## src/rtl/fu_issue_sched.sv

```systemverilog
// Per-FU-class issue queues (alu/ls/mult/branch) fed by three RS slots; optional bypass via FU_ISSUE_BYPASS_EN.
// Latency: one cycle from push to head (zero with FU_ISSUE_BYPASS_EN on an empty queue).
// Backpressure: registered per-class stall when free < 3; excess pushes drop and set sticky fu_overflow.
package fu_issue_sched_pkg;
   localparam logic [2:0] FU_NONE = 3'd0;
   localparam logic [2:0] ALU_1   = 3'd1;
   localparam logic [2:0] LS_1    = 3'd2;
   localparam logic [2:0] MULT_1  = 3'd3;
   localparam logic [2:0] BRANCH  = 3'd4;

   typedef struct packed {
      logic        valid;
      logic [2:0]  dec_fu_unit_sel;
      logic [15:0] tag;
   } RS_S_PACKET;

   typedef struct packed {
      logic alu;
      logic ls;
      logic mult;
      logic branch;
   } FU_FIFO_PACKET;
endpackage

module fu_issue_sched
   import fu_issue_sched_pkg::*;
#(
   parameter int DEPTH = 8
) (
   input  logic                                 clk,
   input  logic                                 rst,
   input  RS_S_PACKET [2:0]                     rs_issue_pkts,
   input  logic                                 squash,
   input  logic [3:0]                           fu_ready,
   output RS_S_PACKET [3:0]                     fu_pkts,
   output FU_FIFO_PACKET                        fu_fifo_stall,
   output logic [3:0][$clog2(DEPTH+1)-1:0]      fu_count,
   output logic                                 fu_overflow
);
   localparam int PW = $clog2(DEPTH);
   localparam int CW = $clog2(DEPTH + 1);

   function automatic logic [2:0] class_sel(input int c);
      case (c)
         0:       class_sel = ALU_1;
         1:       class_sel = LS_1;
         2:       class_sel = MULT_1;
         default: class_sel = BRANCH;
      endcase
   endfunction

   RS_S_PACKET    mem_q   [4][DEPTH];
   RS_S_PACKET    mem_d   [4][DEPTH];
   logic [PW-1:0] head_q  [4];
   logic [PW-1:0] head_d  [4];
   logic [PW-1:0] tail_q  [4];
   logic [PW-1:0] tail_d  [4];
   logic [CW-1:0] count_q [4];
   logic [CW-1:0] count_d [4];
   logic          overflow_q;
   logic          overflow_d;

   logic          pop;
   logic          wr;
   logic          byp_open;
   logic [CW-1:0] free;
   logic [CW-1:0] n_wr;
   logic [3:0]    stall;

   always_comb begin
      mem_d      = mem_q;
      head_d     = head_q;
      tail_d     = tail_q;
      count_d    = count_q;
      overflow_d = overflow_q;
      fu_pkts    = '0;
      pop        = 1'b0;
      wr         = 1'b0;
      byp_open   = 1'b0;
      free       = '0;
      n_wr       = '0;
      for (int c = 0; c < 4; c++) begin
         fu_pkts[c]       = mem_q[c][head_q[c]];
         fu_pkts[c].valid = (count_q[c] != '0) && !squash;
         pop              = fu_pkts[c].valid && fu_ready[c];
         free             = CW'(DEPTH) - count_q[c] + CW'(pop);
         n_wr             = '0;
         byp_open         = 1'b0;
`ifdef FU_ISSUE_BYPASS_EN
         // Reset gates the bypass so fu_pkts stays quiet while rst is low.
         byp_open         = (count_q[c] == '0) && !squash && rst;
`endif
         for (int s = 2; s >= 0; s--) begin
            if (rs_issue_pkts[s].valid && !squash &&
                rs_issue_pkts[s].dec_fu_unit_sel == class_sel(c)) begin
               wr = 1'b1;
               if (byp_open) begin
                  byp_open   = 1'b0;
                  fu_pkts[c] = rs_issue_pkts[s];
                  wr         = !fu_ready[c];
               end
               if (wr) begin
                  if (n_wr < free) begin
                     mem_d[c][tail_q[c] + PW'(n_wr)] = rs_issue_pkts[s];
                     n_wr = n_wr + CW'(1);
                  end else begin
                     overflow_d = 1'b1;
                  end
               end
            end
         end
         head_d[c]  = head_q[c] + PW'(pop);
         tail_d[c]  = tail_q[c] + PW'(n_wr);
         count_d[c] = count_q[c] + n_wr - CW'(pop);
         if (squash) begin
            head_d[c]  = '0;
            tail_d[c]  = '0;
            count_d[c] = '0;
         end
      end
   end

   always_ff @(posedge clk or negedge rst) begin
      if (!rst) begin
         for (int c = 0; c < 4; c++) begin
            head_q[c]  <= '0;
            tail_q[c]  <= '0;
            count_q[c] <= '0;
            for (int i = 0; i < DEPTH; i++) mem_q[c][i] <= '0;
         end
         overflow_q <= 1'b0;
      end else begin
         mem_q      <= mem_d;
         head_q     <= head_d;
         tail_q     <= tail_d;
         count_q    <= count_d;
         overflow_q <= overflow_d;
      end
   end

   always_comb begin
      for (int c = 0; c < 4; c++) begin
         fu_count[c] = count_q[c];
         stall[c]    = (CW'(DEPTH) - count_q[c]) < CW'(3);
      end
      fu_fifo_stall.alu    = stall[0];
      fu_fifo_stall.ls     = stall[1];
      fu_fifo_stall.mult   = stall[2];
      fu_fifo_stall.branch = stall[3];
      fu_overflow          = overflow_q;
   end
endmodule

```

## config.mk

```make
export PLATFORM = asap7
export DESIGN_NAME = fu_issue_sched
export DESIGN_NICKNAME = d
export VERILOG_FILES = /design/src/rtl/fu_issue_sched.sv
export SDC_FILE = /design/constraint.sdc
export NUM_CORES = 2
export LEC_CHECK = 0
export BUFFER_PORTS_ARGS = -buffer_cell BUFx2_ASAP7_75t_R
export CAP_MARGIN = 5
export CORE_MARGIN = 1
export CORE_UTILIZATION = 50
export CORNER = BC
export CTS_CLUSTER_DIAMETER = 8
export DETAILED_ROUTE_END_ITERATION = 10
export PLACE_DENSITY = 0.67
export SYNTH_ARGS = -nofsm -noshare
export SYNTH_HDL_FRONTEND = slang
export SYNTH_SLANG_ARGS = --single-unit
```

## constraint.sdc

```tcl
# times in ps, capacitances in fF
create_clock -name clk -period 580 [get_ports clk]
set_input_delay 87 -clock clk [delete_from_list [all_inputs] [get_ports clk]]
set_output_delay 87 -clock clk [all_outputs]
set_load 5 [all_outputs]
```

==> impl_metrics.prom <==
# TYPE chip_impl_metric gauge
chip_impl_info{name="outcome",value="finished with violations"} 1
chip_impl_metric{name="grt_start_max_net_pins",unit=""} 120
chip_impl_metric{name="ys_types",unit=""} 56
chip_impl_metric{name="post-dp-hpwl",unit="µm"} 11500
chip_impl_info{name="hp-class",value="in -> async"} 1
chip_impl_metric{name="final_antenna_net_count",unit=""} 0
chip_impl_metric{name="worst_slack",unit="ps"} 68.5
chip_impl_metric{name="cts_setup_buffers",unit=""} 0
chip_impl_info{name="crit_type",value="reg -> reg"} 1
chip_impl_metric{name="floorplan.io_pins",unit=""} 168
chip_impl_metric{name="drtIter0Drc",unit=""} 2251
chip_impl_metric{name="die_w",unit="µm"} 37.7
chip_impl_metric{name="critical_path_arrival",unit="ps"} 587
chip_impl_metric{name="routed_via_density",unit=""} 9.52
chip_impl_info{name="cts_tree",value="built"} 1
chip_impl_info{name="violations_in_the_final_reports",value="max-slew violations"} 1
chip_impl_metric{name="overflow",unit=""} 0
chip_impl_metric{name="core_area",unit="µm²"} 1270
chip_impl_metric{name="vdd.ir_drop.worst",unit="mV"} 3.62
chip_impl_info{name="busiest_layer",value="M2"} 1
chip_impl_metric{name="fp.dieH",unit="µm"} 37.7
chip_impl_metric{name="timing.final.hold_violations",unit=""} 0
chip_impl_metric{name="core.rowCount",unit=""} 132
chip_impl_metric{name="clock_h_tree_levels",unit=""} 2
chip_impl_metric{name="yosys_warnings",unit=""} 1
chip_impl_metric{name="nNetsFinal",unit=""} 5181
chip_impl_metric{name="starting_density_of_the_core",unit="%"} 50.2
chip_impl_metric{name="drive_above_1_share",unit="%"} 24.2
chip_impl_metric{name="remaining_routing_drc_violations",unit=""} 0
chip_impl_metric{name="via_count",unit=""} 52116
chip_impl_metric{name="max_slew_margin",unit="%"} -11.1
chip_impl_metric{name="antenna_cells",unit=""} 0
chip_impl_metric{name="slew_violations",unit=""} 103
chip_impl_metric{name="gp_routability_congestion",unit=""} 0.598
chip_impl_metric{name="grt_use_total",unit="%"} 15.6
chip_impl_metric{name="port-buffer-count",unit=""} 167
chip_impl_metric{name="final_design_area_no_fill",unit="µm²"} 681
chip_impl_metric{name="worstSkewPairLatency",unit="ps"} 85
chip_impl_metric{name="synth_async_sr_flop_share",unit="%"} 100
chip_impl_metric{name="cts.repair.resized",unit=""} 0
chip_impl_metric{name="actual_slew_at_the_worst_max_slew_pin",unit="ps"} 355
chip_impl_metric{name="cellLeakagePower",unit="nW"} 377
chip_impl_metric{name="grtUsagem2",unit="%"} 37.5
chip_impl_metric{name="worst-endpoint-required",unit="ps"} 656
chip_impl_metric{name="grt_pass1_vias",unit=""} 43237
chip_impl_metric{name="placement.cell_area",unit="µm²"} 654
chip_impl_info{name="startpoint_type",value="register"} 1
chip_impl_metric{name="synthesis.area_per_instance",unit="µm²"} 0.136
chip_impl_metric{name="cp_max_fo",unit=""} 19
chip_impl_metric{name="ctsHoldBuffers",unit=""} 0
chip_impl_metric{name="design.die.area",unit="µm²"} 1420
chip_impl_metric{name="final.period_utilization",unit="%"} 88.2
chip_impl_metric{name="max_clock_freq",unit="MHz"} 1960
chip_impl_metric{name="netlist_area",unit="µm²"} 639
chip_impl_metric{name="wire_length_of_the_first_global_routing_pass",unit="µm"} 27600
chip_impl_metric{name="power.density",unit="nW/µm²"} 8210
chip_impl_metric{name="routedWlPerCell",unit="µm"} 3.54
chip_impl_metric{name="final.setup.tns",unit="ps"} 0
chip_impl_metric{name="post-place-ws",unit="ps"} 38.1
chip_impl_info{name="layout_common_cells",value="DFFASRHQNx1, TIEHIx1, AO21x1"} 1
chip_impl_info{name="rsz0062_at_grt",value="no"} 1
chip_impl_metric{name="use_m3",unit="%"} 31.5
chip_impl_metric{name="number_of_violations_of_the_max_capacitance_limit",unit=""} 0
chip_impl_metric{name="report.final.setup_viol",unit=""} 0
chip_impl_metric{name="synth.yosys.seq_area_share",unit="%"} 38.5
chip_impl_metric{name="synthesized_instance_count",unit=""} 4698
chip_impl_info{name="worstSetupEndpointType",value="register"} 1
chip_impl_metric{name="clock_path_buffers",unit=""} 3
chip_impl_info{name="ctsRootBufferMaster",value="BUFx8"} 1
chip_impl_metric{name="tritoncts.num_buffers",unit=""} 53
chip_impl_metric{name="post-layout-total-power",unit="mW"} 5.59
chip_impl_metric{name="dr.pass1.iters",unit=""} 5
chip_impl_info{name="dominantRegCellSynth",value="DFFASRHQNx1"} 1
chip_impl_metric{name="clkSinkCount",unit=""} 649
chip_impl_metric{name="area_growth_syn_to_layout",unit="%"} 6.63
chip_impl_metric{name="tmin_final",unit="ps"} 511
chip_impl_metric{name="clkTransAtPathRegs",unit="ps"} 15
chip_impl_metric{name="clock-skew-final",unit="ps"} 7.98
chip_impl_metric{name="finalWirelength",unit="µm"} 19400
chip_impl_metric{name="number_of_storage_elements_in_the_synthesis_netlist",unit=""} 649
chip_impl_metric{name="global_route.usage.m4",unit="%"} 5.13
power breakdown:
part           leakage (nW)  switching (mW)  total [mW]  internal (mW)
logic                   284            1.17        2.17           1.00
clock network          22.0           0.835        1.77          0.932
registers              70.6           0.154        1.65           1.50
path summary, 6_finish.rpt:
kind | cells after the start | slack, ps | from | end
max reg2reg | 11 | 69 | fu_count[3] | mem_q[581]
max | 11 | 69 | fu_count[3] | mem_q[581]
min reg2reg | 1 | 36 | mem_q[217] | mem_q[217]
max in group asynchronous | 3 | 396 | rst | mem_q[458]
min in group clk | 1 | 36 | mem_q[217] | mem_q[217]
min | 1 | 15 | rst | mem_q[88]
synthesized netlist by cell type (65+ instances only):
cell type	number	share of area [%]
DFFASRHQNx1	649	39
AO21x1	567	7.8
INVx1	552	3.8
BUFx2	427	4.9
AO221x1	359	8.2
NAND2x1	320	4.4
OA211x2	306	5.6
OA21x2	303	4.8
AND3x1	151	2.1
NOR2x1	124	1.7
OR3x1	114	1.6
AND2x2	105	1.4
OAI22x1	79	1.8
AOI211x1	68	1.9
OA22x2	65	1.5
registers in the layout, indices dropped and copies added, names as in the netlist:
name	flops
mem_q	608
tail_q	12
fu_count	16
fu_overflow	1
head_q	12
per-layer routing:
| metal | routed length, µm | part of all wire, % | vias up |
|---|---|---|---|
| M7 | 4 | 0.021 | - |
| M3 | 9300 | 48 | 5708 |
| M5 | 554 | 2.9 | 19 |
| M6 | 12 | 0.062 | 4 |
| M2 | 6050 | 31 | 28734 |
| M4 | 3490 | 18 | 601 |
| M1 | - | - | 17050 |
kinds of logic after synthesis:
group	share of synthesized area, %
fa+ha+maj	0.404
flops	38.5
xor+xnor	1.33
simple gates	14.2
compound gates	35.5
other cells	0.00685
buf+inv	9.96
cell type report:
type	instances	area, µm²
tap	331	9.65
fill	6883	591
sequential	649	246
multi-input combinational	2985	329
inverter	563	24.8
clock buffer	59	17.5
timing repair buffer	201	16.4
tie	649	28.4
clock inverter	39	9.21
critical path, cell delays in order, from the launching register on:
cell	delay, ps
DFFASRHQNx1	58
INVx1	27
AND3x1	35
OAI21x1	21
AND2x4	23
INVx1	23
FAx1	85
INVx1	34
AND3x1	58
NOR3x1	70
AO221x1	37
AO21x1	16
through the flow:
| stage | hold WS (ps) | cells | utilization [%] |
|---|---|---|---|
| after detailed placement | 36.0 | 5377 | 51.4 |
| after global placement | 35.9 | 5377 | 51.4 |
| after CTS | 4.60 | 5475 | 53.5 |
| final | 14.8 | 5476 | 53.5 |
| after global routing | 13.7 | 5476 | 53.5 |
| after floorplan | 34.9 | 5346 | - |
Power figures use the tool's default switching activity.
